## config.mk

```make
export PLATFORM = ihp-sg13g2
export DESIGN_NAME = pipe_ctrl_seq
export DESIGN_NICKNAME = d
export VERILOG_FILES = /design/src/rtl/pipe_ctrl_pkg.sv /design/src/rtl/pipe_ctrl_seq_decode.sv /design/src/rtl/pipe_ctrl_seq.sv
export SDC_FILE = /design/constraint.sdc
export NUM_CORES = 1
export LEC_CHECK = 0
export ABC_AREA = 1
export BUFFER_PORTS_ARGS = -buffer_cell sg13g2_buf_2
export CAP_MARGIN = 20
export CORE_MARGIN = 20
export CORE_UTILIZATION = 43
export CTS_CLUSTER_DIAMETER = 50
export DETAILED_ROUTE_END_ITERATION = 12
export PLACE_DENSITY = 0.77
export SYNTH_ARGS = -nofsm -noshare
export SYNTH_HDL_FRONTEND = slang
export SYNTH_SLANG_ARGS = --single-unit
```

## constraint.sdc

```tcl
create_clock -name clk -period 1.1 [get_ports clk]
set_input_delay 0.22 -clock clk [delete_from_list [all_inputs] [get_ports clk]]
set_output_delay 0.22 -clock clk [all_outputs]
set_load 0.005 [all_outputs]
```

## src/rtl/pipe_ctrl_pkg.sv

```systemverilog
// Shared opcode map, branch codes, FSM states and EX control bundle for the
// registered pipeline control unit.
package pipe_ctrl_pkg;

  localparam logic [3:0] OP_HALT  = 4'b0000;
  localparam logic [3:0] OP_ANDI  = 4'b0001;
  localparam logic [3:0] OP_ORI   = 4'b0010;
  localparam logic [3:0] OP_BGT   = 4'b0100;
  localparam logic [3:0] OP_BLT   = 4'b0101;
  localparam logic [3:0] OP_BEQ   = 4'b0110;
  localparam logic [3:0] OP_JMP   = 4'b0111;
  localparam logic [3:0] OP_LBU   = 4'b1010;
  localparam logic [3:0] OP_SB    = 4'b1011;
  localparam logic [3:0] OP_LW    = 4'b1100;
  localparam logic [3:0] OP_SW    = 4'b1101;
  localparam logic [3:0] OP_ATYPE = 4'b1111;

  localparam logic [1:0] BR_EQ = 2'b01;
  localparam logic [1:0] BR_GT = 2'b10;
  localparam logic [1:0] BR_LT = 2'b11;

  localparam int unsigned ALU_OP_W = 2;
  localparam int unsigned MUX_A_W  = 2;
  localparam int unsigned MUX_B_W  = 2;
  localparam int unsigned REG_WR_W = 2;

  typedef enum logic [1:0] {
    ST_RUN    = 2'd0,
    ST_FLUSH  = 2'd1,
    ST_HALT   = 2'd2,
    ST_EXCEPT = 2'd3
  } state_t;

  typedef struct packed {
    logic [ALU_OP_W-1:0] alu_op;
    logic [MUX_A_W-1:0]  mux_a;
    logic [MUX_B_W-1:0]  mux_b;
    logic                mux_c;
    logic [REG_WR_W-1:0] reg_write;
    logic                byte_en;
    logic                mem_write;
    logic                r0_select;
  } ex_bundle_t;

  localparam ex_bundle_t BUNDLE_BUBBLE = '0;

endpackage

```

## src/rtl/pipe_ctrl_seq_decode.sv

```systemverilog
// Combinational opcode decoder: EX control bundle, instruction class flags
// and illegal-opcode detection.
module ctrl_decode
  import pipe_ctrl_pkg::*;
#(
  parameter int unsigned OPC_W = 4
) (
  input  logic [OPC_W-1:0] i_opcode,
  output ex_bundle_t       o_bundle,
  output logic             o_is_halt,
  output logic             o_is_jmp,
  output logic             o_is_branch,
  output logic [1:0]       o_br_cond,
  output logic             o_is_load,
  output logic             o_illegal
);

  logic w_hi;

  assign w_hi = (i_opcode >> 4) != '0;

  always_comb begin
    o_bundle    = BUNDLE_BUBBLE;
    o_is_halt   = 1'b0;
    o_is_jmp    = 1'b0;
    o_is_branch = 1'b0;
    o_br_cond   = '0;
    o_is_load   = 1'b0;
    o_illegal   = 1'b0;
    if (w_hi) begin
      o_illegal = 1'b1;
    end else begin
      case (i_opcode[3:0])
        OP_ATYPE: o_bundle = '{2'b01, 2'b00, 2'b00, 1'b1, 2'b11, 1'b0, 1'b0, 1'b0};
        OP_ANDI:  o_bundle = '{2'b00, 2'b00, 2'b11, 1'b1, 2'b11, 1'b0, 1'b0, 1'b0};
        OP_ORI:   o_bundle = '{2'b10, 2'b00, 2'b11, 1'b1, 2'b11, 1'b0, 1'b0, 1'b0};
        OP_LBU: begin
          o_bundle  = '{2'b11, 2'b11, 2'b00, 1'b0, 2'b11, 1'b1, 1'b0, 1'b0};
          o_is_load = 1'b1;
        end
        OP_SB:    o_bundle = '{2'b11, 2'b11, 2'b00, 1'b0, 2'b00, 1'b1, 1'b1, 1'b0};
        OP_LW: begin
          o_bundle  = '{2'b11, 2'b11, 2'b00, 1'b0, 2'b11, 1'b0, 1'b0, 1'b0};
          o_is_load = 1'b1;
        end
        OP_SW:    o_bundle = '{2'b11, 2'b11, 2'b00, 1'b0, 2'b00, 1'b0, 1'b1, 1'b0};
        OP_BGT: begin
          o_is_branch = 1'b1;
          o_br_cond   = BR_GT;
        end
        OP_BLT: begin
          o_is_branch = 1'b1;
          o_br_cond   = BR_LT;
        end
        OP_BEQ: begin
          o_is_branch = 1'b1;
          o_br_cond   = BR_EQ;
        end
        OP_JMP:   o_is_jmp  = 1'b1;
        OP_HALT:  o_is_halt = 1'b1;
        default:  o_illegal = 1'b1;
      endcase
    end
  end

endmodule

```

## src/rtl/pipe_ctrl_seq.sv

```systemverilog
// Registered pipeline control: decodes the ID opcode into a one-cycle-late EX
// bundle and sequences stalls, branch/jump flushes, sticky halt and exceptions.
module pipe_ctrl_seq
  import pipe_ctrl_pkg::*;
#(
  parameter int unsigned OPC_W        = 4,
  parameter int unsigned REG_AW       = 4,
  parameter int unsigned FLUSH_CYCLES = 1,
  parameter int unsigned ERR_CNT_W    = 8
) (
  input  logic                 clk,
  input  logic                 reset,
  input  logic [OPC_W-1:0]     opcode,
  input  logic                 id_valid,
  input  logic [REG_AW-1:0]    id_src1,
  input  logic [REG_AW-1:0]    id_src2,
  input  logic [REG_AW-1:0]    ex_dst,
  input  logic [1:0]           branch_result,
  input  logic                 overflow_flag,
  input  logic                 err_ack,
  output logic                 pc_op,
  output logic                 b_jmp,
  output logic                 pc_hold,
  output logic                 if_flush,
  output logic                 id_flush,
  output logic                 ex_flush,
  output logic                 halt,
  output logic                 overflow_error_warning,
  output logic                 illegal_op,
  output logic [1:0]           alu_op,
  output logic [1:0]           mux_a,
  output logic [1:0]           mux_b,
  output logic [1:0]           reg_write,
  output logic                 mux_c,
  output logic                 byte_en,
  output logic                 mem_write,
  output logic                 r0_select,
  output logic [ERR_CNT_W-1:0] err_count
);

  localparam logic [2:0] FLUSH_LOAD = 3'(FLUSH_CYCLES - 1);

  state_t               r_state, w_state_nxt;
  logic [2:0]           r_flush_cnt, w_flush_cnt_nxt;
  ex_bundle_t           r_bundle, w_bundle_nxt;
  logic                 r_ex_load, w_ex_load_nxt;
  logic [ERR_CNT_W-1:0] r_err_count;
  logic                 w_err_inc;

  ex_bundle_t w_dec_bundle;
  logic       w_is_halt, w_is_jmp, w_is_branch, w_is_load, w_illegal;
  logic [1:0] w_br_cond;
  logic       w_taken, w_hazard;

  ctrl_decode #(.OPC_W(OPC_W)) u_decode (
    .i_opcode    (opcode),
    .o_bundle    (w_dec_bundle),
    .o_is_halt   (w_is_halt),
    .o_is_jmp    (w_is_jmp),
    .o_is_branch (w_is_branch),
    .o_br_cond   (w_br_cond),
    .o_is_load   (w_is_load),
    .o_illegal   (w_illegal)
  );

  assign w_taken  = w_is_jmp | (w_is_branch & (branch_result == w_br_cond));
  assign w_hazard = r_ex_load & id_valid & ((ex_dst == id_src1) | (ex_dst == id_src2));

  always_comb begin
    w_state_nxt            = r_state;
    w_flush_cnt_nxt        = r_flush_cnt;
    w_bundle_nxt           = BUNDLE_BUBBLE;
    w_ex_load_nxt          = 1'b0;
    w_err_inc              = 1'b0;
    pc_op                  = 1'b0;
    b_jmp                  = 1'b0;
    pc_hold                = 1'b0;
    if_flush               = 1'b0;
    id_flush               = 1'b0;
    ex_flush               = 1'b0;
    halt                   = 1'b0;
    overflow_error_warning = 1'b0;
    illegal_op             = 1'b0;
    // Outputs are forced low while reset is held, not just after the first edge.
    if (reset) begin
      if (r_state != ST_HALT && overflow_flag) begin
        ex_flush               = 1'b1;
        id_flush               = 1'b1;
        if_flush               = 1'b1;
        halt                   = 1'b1;
        overflow_error_warning = 1'b1;
        w_err_inc              = 1'b1;
        w_flush_cnt_nxt        = '0;
        w_state_nxt            = ST_EXCEPT;
      end else begin
        case (r_state)
          ST_RUN: begin
            if (id_valid && w_is_halt) begin
              halt        = 1'b1;
              if_flush    = 1'b1;
              w_state_nxt = ST_HALT;
            end else if (id_valid && w_taken) begin
              pc_op                  = 1'b1;
              b_jmp                  = w_is_branch;
              if_flush               = 1'b1;
              id_flush               = 1'b1;
              w_bundle_nxt.r0_select = w_is_branch;
              if (FLUSH_CYCLES > 1) begin
                w_state_nxt     = ST_FLUSH;
                w_flush_cnt_nxt = FLUSH_LOAD;
              end
            end else if (w_hazard) begin
              pc_hold = 1'b1;
            end else if (id_valid && w_illegal) begin
              illegal_op = 1'b1;
            end else if (id_valid) begin
              w_bundle_nxt  = w_dec_bundle;
              w_ex_load_nxt = w_is_load;
            end
          end
          ST_FLUSH: begin
            if_flush = 1'b1;
            id_flush = 1'b1;
            if (r_flush_cnt <= 3'd1) begin
              w_flush_cnt_nxt = '0;
              w_state_nxt     = ST_RUN;
            end else begin
              w_flush_cnt_nxt = r_flush_cnt - 3'd1;
            end
          end
          ST_HALT: begin
            halt     = 1'b1;
            if_flush = 1'b1;
          end
          ST_EXCEPT: begin
            ex_flush               = 1'b1;
            id_flush               = 1'b1;
            if_flush               = 1'b1;
            halt                   = 1'b1;
            overflow_error_warning = 1'b1;
            if (err_ack) w_state_nxt = ST_RUN;
          end
          default: w_state_nxt = ST_RUN;
        endcase
      end
    end
  end

  always_ff @(posedge clk or negedge reset) begin
    if (!reset) begin
      r_state     <= ST_RUN;
      r_flush_cnt <= '0;
      r_bundle    <= BUNDLE_BUBBLE;
      r_ex_load   <= 1'b0;
      r_err_count <= '0;
    end else begin
      r_state     <= w_state_nxt;
      r_flush_cnt <= w_flush_cnt_nxt;
      r_bundle    <= w_bundle_nxt;
      r_ex_load   <= w_ex_load_nxt;
      if (w_err_inc && r_err_count != '1) r_err_count <= r_err_count + ERR_CNT_W'(1);
    end
  end

  assign alu_op    = r_bundle.alu_op;
  assign mux_a     = r_bundle.mux_a;
  assign mux_b     = r_bundle.mux_b;
  assign mux_c     = r_bundle.mux_c;
  assign reg_write = r_bundle.reg_write;
  assign byte_en   = r_bundle.byte_en;
  assign mem_write = r_bundle.mem_write;
  assign r0_select = r_bundle.r0_select;
  assign err_count = r_err_count;

endmodule

```

# [After elaboration in Yosys (flattened, before gate mapping)]
# Cells that the tools add are included.
[totals] output_inout_bits=29 register_bits=26 wordCells=130 inputBits=23
[op_classes] reduce_logical=17 bitwise=5 order_cmp=1 mux=71 n_addsub=2 eq_ne=22
[op_table] operator="2-to-1 mux 12 bit" count=7
[op_table] operator="case mux 12 bit (7 select lines)" count=1
[op_table] operator="2-to-1 mux 1 bit" count=50
[op_table] operator="== test 4 bit, second input constant" count=5
[op_table] operator="== test 4 x 3 -> 1 bit, second input constant" count=4
[op_table] operator="case mux 2 bit (3 select lines)" count=2
[op_table] operator="OR reduction 12 bit" count=1
[op_table] operator="2-to-1 mux 11 bit" count=1
[op_table] operator="2-to-1 mux 3 bit" count=3
[op_table] operator="inequality test 3 bit, second input constant" count=3
[op_table] operator="adder 8 x 1 -> 8 bit, second input constant" count=1
[op_table] operator="== test 4 bit" count=2
[op_table] operator="2-to-1 mux 2 bit" count=4
[op_table] operator="inequality test 8 bit, second input constant" count=1
[op_table] operator="case mux 1 bit (2 select lines)" count=3
[op_table] operator="OR reduction 2 bit" count=3
[op_table] operator="OR reduction 3 bit" count=2
[op_table] operator="logical AND 1 bit" count=5
[op_table] operator="AND reduction 5 bit" count=1
[op_table] operator="== test 2 bit, second input constant" count=2
[op_table] operator="== test 4 x 1 -> 1 bit, second input constant" count=1
[op_table] operator="== test 4 x 2 -> 1 bit, second input constant" count=1
[op_table] operator="logical NOT 4 bit" count=1
[op_table] operator="nonzero test 4 bit" count=1
[op_table] operator="10 further kinds" count=13

# [Logic depth before layout (Yosys ltp)]
# Gate-level depths: netlist of run 1.
[logic_depth] depth_word=11 ltp_mapped=10 depth_no_buf=10

# [Modules after synthesis]
# From an unflattened synthesis of run 1, not the netlist that was laid out.
[unflattened] cells_unflattened=207 hier_area_um2=2864.9
[by_module_without_submodules] mod="pipe_ctrl_seq" n_inst=1 cells_each=165 area_per_inst_um2=2525.6 seq_area_each_um2=1273.7
[by_module_without_submodules] mod="ctrl_decode" n_inst=1 cells_each=42 area_per_inst_um2=339.3 seq_area_each_um2=0.0

# [Least setup slack after synthesis of run 1]
# No wires, ideal clock.
[synth_path] path_kind="input -> output" start="input port opcode[0]" end="output port b_jmp" required_ns=0.880 path_slack_ns=0.067 stages=9 arrival_ns=0.813 path_buffers=0 path_cell_list="nand2_1 inv_1 nor3_1 nand2_1 nor2_1 nand2_1 nand2_1 nand2_1 nor3_1"
[synth_via] elab_chain_len=11 elab_cells_between_ends=20 classes_between="eq/ne (5); mux (9); bitwise (2); reduce/logical (4)"
[synth_rtl] element="start: declaration" line_no="pipe_ctrl_seq.sv:13" text="input logic [OPC_W-1:0] opcode,"
[synth_rtl] element="== test 4 x 3 -> 1 bit" line_no="pipe_ctrl_seq_decode.sv:33" text="case (i_opcode[3:0])"
[synth_rtl] element="case mux 2 bit (3 select lines) / OR reduction 3 bit (equally long branches)"
[synth_rtl] element="== test 2 bit / 2-to-1 mux 1 bit (equally long branches)" line_no="pipe_ctrl_seq.sv:66, pipe_ctrl_seq_decode.sv:33"
[synth_rtl] element="AND 1 bit" line_no="pipe_ctrl_seq.sv:66" text="assign w_taken = w_is_jmp | (w_is_branch & (branch_result == w_br_cond));"
[synth_rtl] element="OR 1 bit" line_no="pipe_ctrl_seq.sv:66"
[synth_rtl] element="logical AND 1 bit" line_no="pipe_ctrl_seq.sv:102" text="end else if (id_valid && w_taken) begin"
[synth_rtl] element="2-to-1 mux 1 bit" line_no="pipe_ctrl_seq.sv:102"
[synth_rtl] element="2-to-1 mux 1 bit (*)" line_no="pipe_ctrl_seq.sv:98" text="if (id_valid && w_is_halt) begin"
[synth_rtl] element="2-to-1 mux 1 bit (*)" line_no="pipe_ctrl_seq.sv:96" text="case (r_state)"
[synth_rtl] element="2-to-1 mux 1 bit (*)" line_no="pipe_ctrl_seq.sv:86" text="if (r_state != ST_HALT && overflow_flag) begin"
[synth_rtl] element="2-to-1 mux 1 bit (*)" line_no="pipe_ctrl_seq.sv:85" text="if (reset) begin"
[synth_rtl] element="end: declaration" line_no="pipe_ctrl_seq.sv:22" text="output logic b_jmp,"
# Every way passes the cells marked *; elsewhere a longest branch is shown, timed or not.

# [Final worst setup path of run 1]
[layout_path] start="input port opcode[0]" end="output port id_flush"
[layout_via] elab_chain_len=11 elab_cells_between_ends=20 classes_between="eq/ne (5); mux (9); bitwise (2); reduce/logical (4)"
[layout_rtl] element="== test 4 x 3 -> 1 bit" line_no="pipe_ctrl_seq_decode.sv:33"
[layout_rtl] element="case mux 2 bit (3 select lines) / OR reduction 3 bit (equally long branches)"
[layout_rtl] element="== test 2 bit / 2-to-1 mux 1 bit (equally long branches)" line_no="pipe_ctrl_seq.sv:66, pipe_ctrl_seq_decode.sv:33"
[layout_rtl] element="AND 1 bit" line_no="pipe_ctrl_seq.sv:66"
[layout_rtl] element="OR 1 bit" line_no="pipe_ctrl_seq.sv:66"
[layout_rtl] element="logical AND 1 bit" line_no="pipe_ctrl_seq.sv:102"
[layout_rtl] element="2-to-1 mux 1 bit" line_no="pipe_ctrl_seq.sv:102"
[layout_rtl] element="2-to-1 mux 1 bit (*)" line_no="pipe_ctrl_seq.sv:98"
[layout_rtl] element="case mux 1 bit (2 select lines) (*)" line_no="pipe_ctrl_seq.sv:96"
[layout_rtl] element="2-to-1 mux 1 bit (*)" line_no="pipe_ctrl_seq.sv:86"
[layout_rtl] element="2-to-1 mux 1 bit (*)" line_no="pipe_ctrl_seq.sv:85"
[layout_rtl] element="end: declaration" line_no="pipe_ctrl_seq.sv:25" text="output logic id_flush,"
# Marked as above.

==> impl.org, run 1 <==
** Floorplanning
- Core Rows :: 19
- Pin placement for this block handled 52 I/O pins.
- Core Footprint :: 5380 um2
- Once the floorplan was initialized, standard cells occupied 45.5% of the core.
- The die covers 13300 um2.
- The die is 115 um wide.
- Tap cell count :: 0
- In this run the vertical extent of the chip is 115 um.

** Routing
- Number of violations reported at the end of detailed-routing iteration 0 :: 34
- Length of the first detailed-routing pass in iterations :: 4
- Routed length per placed instance :: 19.3 um
- Residual DRC count :: 0
- The detail route stage leaves a number of antenna-violating nets equal to 0.
- Vias per inst :: 4.99
- Total via count in the routed design :: 1401
- Overall routed net length :: 5430 um

** Synthesis
- Largest cells by area after synthesis :: dfrbpq_1, nand2_1, nor2_1
- Sequential cells were found to cover 46.1% of the synthesized design area.
- Synthesized flop and latch total :: 23
- Count of different cell masters after synthesis :: 20
- In the synthesized netlist, the number of instances is 178.
- Mapped Area :: 2450 um2
- The largest total area in the synthesized netlist belongs to dfrbpq_1.
- For this run, the number of Yosys warnings is 1.
- Syn nets :: 201
- The average instance in the mapped netlist occupies 13.7 um2.
- Area share of the largest cell type after synthesis :: 46.1%

** Power and ir drop
- The analysis attributes to cell leakage a power of 134 nW.
- Power density relative to cell area :: 693 nW/um2
- The worst-case IR drop observed on VDD is 3630 uV.

** STA
- Based on the critical path, the design can be clocked at up to 850 MHz.
- Setup violations, final :: 7
- At the pin with the least slew margin, the transition time is 0.216 ns.
- The final critical path takes up 107% of the cycle.
- Slew headroom :: 91.4%
- Unrepaired setup endpoints after global routing :: yes
- Max-fanout violation count :: 0
- Between clock sinks in the finished design, the worst skew comes to 0.00210 ns.
- For the finished layout, the period the worst path requires is 1.18 ns.
- After layout, the worst setup slack is -0.0763 ns.
- Final Hold Violating Endpoints :: 0
- Max-slew violation total from the final report :: 0

** Flow run
- Max-cap violations in this run came to 0.

** Layout
- Area Overhead vs Synth :: 47.0%
- The repair_antennas step left the layout with diodes totalling 0.
- Fraction of the core area covered by cells at the end of the flow :: 66.9%
- The post-route netlist has 36.7% of its cells at a drive strength greater than 1.
- The sequential cells in the finished layout cover a total of 1130 um2.
- The multi-input combinational cells in the finished layout cover a total of 1250 um2.
- Nets :: 305
- Counting the fill cells in the layout gives 280.
- Count of non-filler cells in the finished layout :: 281

** GRT
- Global-route wire length before repair :: 8010 um
- The number of global-route vias before repair came to 1358.
- Total routing resource utilization after global routing :: 5.31%
- Residual overflow from global routing :: 0
- Number of antenna violations at the first check in global routing :: 0
- Entering global routing, the biggest net connects 9 pins.

** Setup path
- Reg-to-reg startpoint :: r_state[1]$_DFFE_PN0P_
- Launch point of the critical path :: opcode[0]
- CP Class :: in -> out
- At the worst endpoint, the required time is 0.88 ns.
- CP startpoint kind :: input port
- In this run the critical register-to-register path is captured at err_count[1]$_DFFE_PN0P_.
- Critical Path End :: id_flush
- Crit end category :: output pin
- Reg2Reg Depth :: 9
- In this run the register-to-register setup slack is 0 ns.
- At the worst endpoint, the arrival time is 0.96 ns.
- Of all nets on the critical path, the largest fanout is 3.

** Clock tree
- CTS built an H-tree with a depth of 2.
- Number of buffers added by the clock tree synthesis step :: 5
- TritonCTS built the clock tree.
- The clock reaches the later pin of the worst-skew pair after 0.19 ns.
- Clock Sinks :: 23
- Clock buffer depth :: 2
- Clock Root Buffer :: buf_4
- Clock slew at the register clock pins of the worst setup and hold paths :: 0.04 ns

** Min path
- Hold/Removal Path Class :: in -> reg

** Place
- Placed wire-length estimate after detailed placement :: 4130 um
- Once placement completed, the tool counted placed cells totaling 255.
- At the end of routability-driven placement, the weighted congestion stood at 0.570.
- Port buffering added 51 buffers.

** Outcome
- Outcome :: finished with violations
- The final reports fail on negative setup slack.
final cells by class:
cell class,instances,share of cell area (%)
Clock buffer,5,2.02
Clock inverter,1,0.151
Inverter,26,4.29
Multi-Input combinational cell,125,34.9
Sequential cell,23,31.4
Timing Repair Buffer,101,27.3
kinds of logic (layout without fill, tap and decap cells):
kind of cell,after synthesis,in the layout,share of synthesized area [%]
flops,23,23,46.1
compound gates,22,22,8.53
simple gates,87,87,28.9
buf+inv,30,133,7.05
xor+xnor,16,16,9.50
power by group:
group	total [mW]	switching [mW]	internal [mW]
Clock	0.339	0.169	0.170
Sequential	1.39	0.0719	1.32
Combinational	0.767	0.385	0.381
Total	2.49	0.626	1.87
cell usage after synthesis:
library cell / number
dfrbpq_1: 23
nand2_2: 3
xnor2_1: 6
inv_2: 1
nor2b_1: 3
nor3_1: 7
a22oi_1: 3
inv_1: 25
nor2_1: 23
o21ai_1: 11
and2_1: 2
nand3_1: 11
nor2b_2: 2
xor2_1: 10
nand2b_2: 1
nand2_1: 34
nor2_2: 1
a21o_1: 1
a21oi_1: 7
buf_1: 4
worst max-delay path: stages:
cell and delay (ns):
buf_16 0.06, buf_16 0.07, nor2_2 0.07, nand2_1 0.06
nand2_1 0.05, nor2_2 0.03, nand2_2 0.03, nand2_2 0.06
nand2_2 0.05, buf_2 0.09, nand3_1 0.06, buf_2 0.09
metal layers:
| layer | routed length, um | global-route usage, % | part of all wire, % |
|---|---|---|---|
| Metal3 | 2380 | 9.00 | 44 |
| Metal5 | 3 | 0 | 0.055 |
| Metal2 | 2940 | 12.7 | 54 |
| Metal4 | 105 | 0 | 1.9 |
metrics by stage:
step | setup slack (ns) | setup TNS, ns | instance area, um2 | power (mW) | hold slack, ns
finish | -0.0763 | -0.292 | 3600 | 2.49 | 0.275
global route | -0.158 | -1.34 | 3600 | 2.63 | 0.274
CTS | -0.0758 | -0.373 | 3450 | 2.42 | 0.245
detailed placement | -0.163 | -0.854 | 3110 | 2.00 | 0.268
global placement | -0.129 | -0.752 | 3110 | 1.99 | 0.265
floorplan | 0.0670 | 0 | 2450 | 1.73 | 0.249
flip-flops by register name (all words and copies together), names as in the netlist:
register     flops
r_state          2
mux_c            1
mem_write        1
r_ex_load        1
r_flush_cnt      3
reg_write        1
byte_en          1
alu_op           2
mux_a            1
mux_b            1
err_count        8
r0_select        1
cells in the final DEF, fill, tap and decap left out:
cell type   n
a21o_1      1
a21oi_1     4
a21oi_2     3
a22oi_1     3
and2_1      2
buf_1      40
buf_16      3
buf_2      56
buf_4       5
buf_8       2
dfrbpq_1   22
dfrbpq_2    1
inv_1      22
inv_2       4
inv_4       1
nand2_1    26
nand2_2    11
nand2b_2    1
nand3_1    11
nor2_1     15
nor2_2      9
nor2b_1     2
nor2b_2     3
nor3_1      3
nor3_2      4
o21ai_1    11
xnor2_1     6
xor2_1     10
worst min path at each step:
stage                               start                    endpoint  depth (start not counted)  slack [ns]
2_1_floorplan  r_flush_cnt[2]$_DFFE_PN0P_  r_flush_cnt[2]$_DFFE_PN0P_                          2        0.25
3_3_place_gp   r_flush_cnt[2]$_DFFE_PN0P_  r_flush_cnt[2]$_DFFE_PN0P_                          2        0.26
3_5_place_dp   r_flush_cnt[2]$_DFFE_PN0P_  r_flush_cnt[2]$_DFFE_PN0P_                          2        0.27
4_1_cts                     overflow_flag      r_state[1]$_DFFE_PN0P_                          3        0.24
5_1_grt                     overflow_flag      r_state[1]$_DFFE_PN0P_                          3        0.27
6_report                    overflow_flag      r_state[1]$_DFFE_PN0P_                          3        0.27
what timing repair did:
action / CTS / global route
setup endpoints to repair: 11 / 20
hold buffers: 0 / 0
gates cloned: 0 / 0
pin swaps: 9 / 14
gates resized for setup: 30 / 15
setup buffers: 11 / 14
Note: power is estimated with default switching activity, not from simulation.
==> run 2: changes to the inputs <==
--- a/config.mk
+++ b/config.mk
@@ -5,14 +5,13 @@
 export SDC_FILE = /design/constraint.sdc
 export NUM_CORES = 1
 export LEC_CHECK = 0
-export ABC_AREA = 1
 export BUFFER_PORTS_ARGS = -buffer_cell sg13g2_buf_2
 export CAP_MARGIN = 20
 export CORE_MARGIN = 20
 export CORE_UTILIZATION = 43
 export CTS_CLUSTER_DIAMETER = 50
 export DETAILED_ROUTE_END_ITERATION = 12
-export PLACE_DENSITY = 0.77
+export PLACE_DENSITY = 0.76
 export SYNTH_ARGS = -nofsm -noshare
 export SYNTH_HDL_FRONTEND = slang
 export SYNTH_SLANG_ARGS = --single-unit
==> constraint.sdc (replaced) <==
create_clock -name clk -period 1.1 [get_ports clk]
set_input_delay 0.11 -clock clk [delete_from_list [all_inputs] [get_ports clk]]
set_output_delay 0.11 -clock clk [all_outputs]
set_load 0.005 [all_outputs]
==> impl.org, run 2 <==
** Routing
- Routed length per placed instance :: 22.3 um
- The detailed router put a total of 2670 um of wire on Metal2.
- DR WL Metal4 :: 48 um
- The routed design uses 2370 um of Metal3 wire.
- Vias per inst :: 5.60
- Post-detailed-route count of antenna-violating nets :: 0
- Length of the first detailed-routing pass in iterations :: 4
- In the routed design, unresolved DRC markers number 0.
- In this run, the number of DRC markers left after iteration 0 of detailed routing was 58.
- Overall routed net length :: 5080 um
- Total via count in the routed design :: 1276

** Flow run
- Across the run, the number of max-cap violations was 0.

** Layout
- Most common library cell in the layout ignoring fill and taps :: buf_2
- In the final design database the tool counted 252 nets.
- Of the cells placed in the final design, the portion with a size suffix greater than 1 is 30.7%.
- From synthesis to final layout, the design area changed by 21.1%.
- The number of antenna diodes in the final layout is 0.
- Count of non-filler cells in the finished layout :: 228
- The register with the most flip-flops in the layout has 8 of them.
- Fill cell instance count of the final layout :: 342
- The top cell types in the final layout, fill and taps aside, are buf_2, dfrbpq_1, a21oi_1, buf_1, nor2_1.

** STA
- The final number of max-transition violations is 0.
- The max-fanout violation count came to 0.
- At the pin with the least slew margin, the transition time is 0.213 ns.
- Based on the critical path, the design can be clocked at up to 990 MHz.
- Minimum setup slack in the final design :: 0.0904 ns
- Between clock sinks in the finished design, the worst skew comes to 0.00442 ns.
- Hold is met by 0.158 ns.
- Clock period minus worst slack :: 1.01 ns
- After routing, the total negative slack on setup checks comes to 0 ns.
- Setup violations, final :: 0
- Measured against its own limit, the worst slew margin works out to 91.5%.
- Final Hold Violating Endpoints :: 0
- Dividing the final minimum period by the clock period gives 91.8%.

** Place
- Before CTS, the worst setup slack after placement is 0.0731 ns.
- During placement, the flow inserted port buffers numbering 51.
- Routability-driven placement finished with a final weighted congestion of 0.587.
- The wire-length estimate of the detail-placed layout is 4150 um.
- Including well taps, the total number of placed cells is 219.

** Clock tree
- In this run, CTS created clock tree buffers numbering 5.
- Clock-pin slew was measured on the worst setup and hold paths at 0.04 ns.
- TritonCTS built the clock tree.
- The H-tree was split into 2 levels.
- CTS saw 23 sinks.
- Clock tree synthesis selected as its root buffer the cell buf_4.
- Clock buffer depth :: 2
- The later pin in the worst-skew pair is clocked with a latency of 0.19 ns.

** Synthesis
- Area share of the largest cell type after synthesis :: 44.0%
- Ranking of synthesized cells by instance count :: dfrbpq_1, a21oi_1, nor2_1
- In the post-synthesis netlist, the biggest area contributors are dfrbpq_1, a21oi_1, xnor2_1.
- Cell with the most instances after synthesis :: dfrbpq_1
- Synthesized flop and latch total :: 23
- A synthesized cell averages 15.6 um2.
- For this run, the number of Yosys warnings is 1.
- For this run, the leading register cell type out of synthesis is dfrbpq_1.
- Leading area contributor after synthesis :: dfrbpq_1
- Sequential cells were found to cover 44.0% of the synthesized design area.
- The netlist uses 28 different library cells.
- Syn nets :: 187
- Counting every instance in the synthesized netlist gives 164.
- Mapped Area :: 2560 um2

** Power and ir drop
- Leakage Power :: 161 nW
- Peak supply drop :: 3420 uV
- Power density relative to cell area :: 712 nW/um2

** Floorplanning
- The die covers 13700 um2.
- The initial utilization of the core area, before any placement, comes to 46.4%.
- Core Rows :: 19
- Pin placement for this block handled 52 I/O pins.
- In this run the standard cell core region covers 5520 um2.
- Vert. Die Dim :: 117 um
- The die is 117 um wide.
- Tap cell count :: 0

** Outcome
- The run finished with clean final reports.

** Setup path
- Cell with the most instances on the worst path :: buf_2
- Walking the worst path, the cells encountered are buf_2 > xnor2_1 > mux2_1 > nand2_2 > nor4_2 > buf_2.
- Critical Path Max Stage Delay :: 0.18 ns
- STA puts the critical path data arrival time at 0.90 ns.
- The worst setup path is of the in -> out kind.
- Biggest fanout along the worst timing path :: 6
- CP startpoint kind :: input port
- Crit end category :: output pin
- For this design, the slowest cell found on the critical path is mux2_1.
- CP Data Required Time :: 0.99 ns

** GRT
- Pin count of the biggest net entering global routing :: 9
- Global-route wire length before repair :: 7820 um
- Vias in the first global route :: 1298
- After global routing the overflow that remains totals 0.
- Number of antenna violations at the first check in global routing :: 0
- Total routing resource utilization after global routing :: 5.10%

** Min path
- Hold/Removal Path Class :: in -> async
## run 2: cell types whose count changed after synthesis, sizes merged, moves of 4 or more
cell	previous run	this run
a21oi	7	19
and2	2	6
buf	4	11
inv	26	10
mux2	0	4
nand2	37	10
nand2b	1	7
nand3	11	4
nor2	24	15
nor4	0	7
xor2	10	0
## run 2: cells by family after synthesis
group	synth area share, %
compound gates	13.7
flops	44.0
buf+inv	8.72
mux	2.84
xor+xnor	5.11
simple gates	25.6
## run 2: final timing paths
path,startpoint,end,slack [ns],cells after the start
max in group asynchronous,reset,err_count[5]$_DFFE_PN0P_,0.51,3
setup / recovery,opcode[0],b_jmp,0.09,6
hold reg to reg,r_flush_cnt[2]$_DFFE_PN0P_,r_flush_cnt[2]$_DFFE_PN0P_,0.30,1
min in group clk,err_ack,r_state[0]$_DFFE_PN0P_,0.16,3
setup reg to reg,r_state[0]$_DFFE_PN0P_,byte_en$_DFF_PN0_,0.16,6
hold / removal,reset,r_state[0]$_DFFE_PN0P_,0.16,1
## run 2: per-layer routing
| metal | vias up | global-route usage, % | part of all wire, % |
|---|---|---|---|
| Metal1 | 710 | - | - |
| Metal2 | 558 | 12.4 | 52 |
| Metal3 | 8 | 8.51 | 47 |
| Metal4 | 0 | 0 | 0.94 |
| Metal5 | - | 0 | 0 |
## run 2: layout make-up
class / count / area, um2 / share of cell area, %
Timing Repair Buffer: 69 / 601 / 19.4
Multi-Input combinational cell: 120 / 1230 / 39.8
Sequential cell: 23 / 1130 / 36.4
Inverter: 10 / 58.1 / 1.87
Clock buffer: 5 / 72.6 / 2.34
Clock inverter: 1 / 5.44 / 0.176
## run 2: through the flow
step / utilization [%] / power, mW / cell area (um2)
finish: 56.2 / 2.20 / 3100
global route: 56.2 / 2.32 / 3100
CTS: 55.2 / 2.21 / 3040
detailed placement: 53.7 / 1.88 / 2960
global placement: 53.7 / 1.87 / 2960
floorplan: - / 1.69 / 2560
## run 2: critical path: cells and delay by family
family,cells,cell delay [ns]
XOR/XNOR,1,0.16
buffers and inverters,2,0.20
multiplexers,1,0.18
AND/OR/NAND/NOR,2,0.24
## run 2: report_power, final
part | internal (mW) | switching [mW]
logic | 0.241 | 0.241
clock network | 0.170 | 0.165
registers | 1.31 | 0.0803
## run 2: repair_timing
item	4_1_cts	5_1_grt
hold buffers	0	0
gates cloned	0	0
pin swaps	0	2
setup buffers	0	3
resized for setup	2	6
setup endpoints to repair	3	8
==> run 3: changes to the inputs <==
--- a/config.mk
+++ b/config.mk
@@ -8,10 +8,11 @@
 export BUFFER_PORTS_ARGS = -buffer_cell sg13g2_buf_2
 export CAP_MARGIN = 20
 export CORE_MARGIN = 20
-export CORE_UTILIZATION = 43
+export CORE_UTILIZATION = 40
 export CTS_CLUSTER_DIAMETER = 50
 export DETAILED_ROUTE_END_ITERATION = 12
-export PLACE_DENSITY = 0.76
+export PLACE_DENSITY = 0.71
 export SYNTH_ARGS = -nofsm -noshare
 export SYNTH_HDL_FRONTEND = slang
+export SYNTH_HIERARCHICAL = 1
 export SYNTH_SLANG_ARGS = --single-unit
==> impl.org, run 3 <==
** Outcome
- Outcome :: finished with violations
- The checks that failed: negative setup slack.

** Floorplanning
- Vert. Die Dim :: 124 um
- The initialized floorplan defines 21 standard-cell rows.
- The floorplan step set the die width to 124 um.
- The design received a total of 0 well taps at floorplan.
- Number of primary I/O pins :: 52
- For this configuration, the core starts out at a cell density of 42.8%.
- Core Footprint :: 6670 um2
- Die outline area :: 15500 um2

** Layout
- Number of flip-flops under the largest register name :: 8
- Excluding fillers, the count of instances in the completed layout stands at 268.
- Post-route cell area :: 3720 um2
- Ant. Diodes :: 0
- Counting the fill cells in the layout gives 383.
- From synthesis to final layout, the design area changed by 30.3%.
- Share of post-route cells with drive strength above 1 :: 27.6%
- The top cell types in the final layout, fill and taps aside, are buf_2, buf_1, dfrbpq_1, and2_1, nor2_1.
- At the end of the flow, the number of nets in the layout was 291.
- Summing all flip-flop and latch instances after layout gives 1270 um2.
- Leaving out fill and tap cells, the most frequent cell in the layout is buf_2.
- Summing all multi-input logic gate instances after layout gives 1390 um2.

** GRT
- Residual overflow from global routing :: 0
- The initial antenna violation count was 0.
- The number of global-route vias before repair was 1492.
- Pin count of the biggest net entering global routing :: 9
- Global-route wire length before repair :: 9120 um
- Global routing used 0% of the available Metal4 tracks.
- Global routing used 5.13% of the available tracks across all layers.
- Global routing consumed, on the Metal3 layer, 7.67% of the routing resources.
- Global-route Metal2 utilization :: 13.6%
- In this run the most used layer during global routing was Metal2.

** Power and ir drop
- Sw Share :: 22.3%
- The analysis attributes to net switching a power of 0.545 mW.
- The worst-case IR drop observed on VDD is 5450 uV.
- Final Power :: 2.44 mW
- Power density relative to cell area :: 657 nW/um2
- Of the total power, the clock network draws 15.0%.
- Relative contribution of sequential cells to total power :: 62.5%
- Part of the power in combinational logic :: 22.5%
- The analysis attributes to cell leakage a power of 206 nW.
- P_int :: 1.90 mW

** Routing
- After detailed routing, the number of remaining DRC violations is 0.
- The detailed router finished its first iteration with 42 violations.
- For this block, the routed nets add up to 5710 um of wire.
- In the routed layout, each cell is associated on average with a via count of 5.27.
- Total via count in the routed design :: 1413
- Routed length per placed instance :: 21.3 um
- The first detailed-routing pass took 4 iterations.
- The detail route stage leaves a number of antenna-violating nets equal to 0.

** Setup path
- The worst setup path is captured at an output pin.
- Counting buffers and inverters, the worst setup path is 8 cells deep.
- Critical Path End :: pc_hold
- Reg-to-reg startpoint :: r_state[1]$_DFFE_PN0P_
- CP delay by family, top :: simple AND/OR/NAND/NOR gates
- Reg2Reg Depth :: 6
- STA puts the critical path data required time at 0.99 ns.
- Data arrives at the worst endpoint at 1.05 ns.
- Worst setup slack for register-to-register paths :: 0.06 ns
- Critical path cell sequence :: buf_16 > xnor2_1 > nor2_2 > xor2_1 > nor3_2 > o21ai_1 > and4_1 > buf_2
- CP startpoint kind :: input port
- R2r endpoint :: mux_a[1]$_DFF_PN0_
- Slowest cell on the critical path :: o21ai_1
- By startpoint and endpoint, the worst setup path is classified as in -> out.
- Biggest fanout along the worst timing path :: 5
- Total buffers and inverters traversed by the critical path :: 2
- In this run the worst setup path begins at opcode[1].
- Critical Path Max Stage Delay :: 0.22 ns

** STA
- The final number of max-transition violations was 0.
- Clock skew on the completed layout was measured at 0.00304 ns.
- Fmax :: 859 MHz
- At the pin with the least slew margin, the transition time is 0.250 ns.
- Unrepaired setup endpoints after global routing :: yes
- Dividing the final minimum period by the clock period gives 106%.
- The hold violation count in the final report was 0.
- Setup slack on the critical path of the routed design comes to -0.0645 ns.
- The smallest clock period supported by the final layout is computed as 1.16 ns.
- Setup violations remaining at the end of the flow were counted as 16.
- In this run the tightest slew margin relative to its limit is 90.0%.
- Setup TNS after final layout :: -0.372 ns
- The max-fanout violation count was 0.

** Clock tree
- For this design, the CTS-stage hold fixing added 0 buffers.
- The later pin in the worst-skew pair is clocked with a latency of 0.19 ns.
- Clock-pin slew was measured on the worst setup and hold paths at 0.05 ns.
- Clock Root Buffer :: buf_4
- H-tree levels :: 2
- TritonCTS built the clock tree.
- Number of buffers added by the clock tree synthesis step :: 5
- Clock buffer depth :: 2
- Clock Sinks :: 26

** Synthesis
- During synthesis, Yosys emitted a total of 4 warnings.
- Mapped Area :: 2860 um2
- The number of nets handed over by synthesis was 199.
- Most instantiated flip-flop cell in the synthesis netlist :: dfrbpq_1
- Cell with the most instances after synthesis :: dfrbpq_1
- The biggest area contributor in the post-synthesis netlist is dfrbpq_1.
- After synthesis, the largest area contributor takes up 44.6% of total cell area.
- After synthesis, flip-flops and latches occupy 44.6% of the total area.
- Ranking of synthesized cells by instance count :: dfrbpq_1, nor2_1, and2_1, xnor2_1, a21oi_1
- Synth Instances :: 176
- In this run, synthesis produced a sequential element count of 26.
- Count of different cell masters after synthesis :: 33
- Each instance of the synthesized netlist takes up on average 16.2 um2.
- Yosys attributes the largest share of cell area to dfrbpq_1, xnor2_1, and2_1.

** Place
- Placer congestion estimate :: 0.535
- Placed wire-length estimate after detailed placement :: 4570 um
- Once placement finished, the instance area stood at 3450 um2.
- Cell count after placement :: 259
- Count of buffers inserted at the top-level ports :: 51

** Flow run
- Reported max-cap violation count :: 0

** Min path
- Hold/Removal Path Class :: in -> reg
-- run 3: tightest hold or removal path: stages --
cell and delay [ns]:
buf_2 0.10, a22oi_1 0.08, inv_1 0.03
-- run 3: kinds of logic (layout without fill, tap and decap cells) --
group           after synthesis  in the layout  synth area share [%]
compound gates               25             25                  8.32
other cells                   1              1                 0.254
mux                           5              5                  3.18
buf+inv                      19            111                  7.94
simple gates                 84             84                  27.6
flops                        26             26                  44.6
xor+xnor                     16             16                  8.13
-- run 3: area by class of cell --
cell class                      count  share of cell area (%)
Tie cell                            1                   0.195
Clock inverter                      2                   0.293
Clock buffer                        5                    1.95
Timing Repair Buffer               96                    24.8
Multi-Input combinational cell    130                    37.3
Sequential cell                    26                    34.2
Inverter                            8                    1.22
-- run 3: layer usage --
metal / share of wire [%] / up-vias / routed length [um]
Metal5: 0 / - / 0
Metal4: 0.86 / 0 / 49
Metal2: 59 / 615 / 3380
Metal3: 40 / 11 / 2280
Metal1: - / 787 / -
-- run 3: repair_timing --
item                       CTS  global route
setup endpoints to repair    6            20
pin swaps                   13             9
gates resized for setup      9             7
setup buffers                6             0
-- run 3: worst min path at each step --
stage                                  to  depth (start not counted)                  startpoint  slack, ns
6_report           r_state[0]$_DFFE_PN0P_                          3               overflow_flag       0.16
5_1_grt            r_state[0]$_DFFE_PN0P_                          3               overflow_flag       0.17
4_1_cts            r_state[0]$_DFFE_PN0P_                          3               overflow_flag       0.14
3_5_place_dp   r_flush_cnt[2]$_DFFE_PN0P_                          1  r_flush_cnt[2]$_DFFE_PN0P_       0.28
3_3_place_gp     err_count[3]$_DFFE_PN0P_                          1    err_count[3]$_DFFE_PN0P_       0.28
2_1_floorplan         alu_op[0]$_DFF_PN0_                          0                       reset       0.21
-- run 3: power by group through the flow --
| stage | logic, mW | clock network [mW] | registers [mW] |
|---|---|---|---|
| detailed placement | 0.520 | 0 | 1.55 |
| global placement | 0.513 | 0 | 1.54 |
| finish | 0.550 | 0.367 | 1.53 |
| CTS | 0.541 | 0.384 | 1.53 |
| floorplan | 0.339 | 0 | 1.54 |
| global route | 0.617 | 0.414 | 1.54 |
-- run 3: metrics by stage --
stage / utilization [%] / hold WS, ns / worst slack (ns)
2_1_floorplan: - / 0.207 / 0.00363
3_3_place_gp: 51.8 / 0.284 / -0.0829
3_5_place_dp: 51.8 / 0.285 / -0.102
4_1_cts: 55.1 / 0.144 / -0.0678
5_1_grt: 55.8 / 0.168 / -0.178
6_report: 55.8 / 0.156 / -0.0645
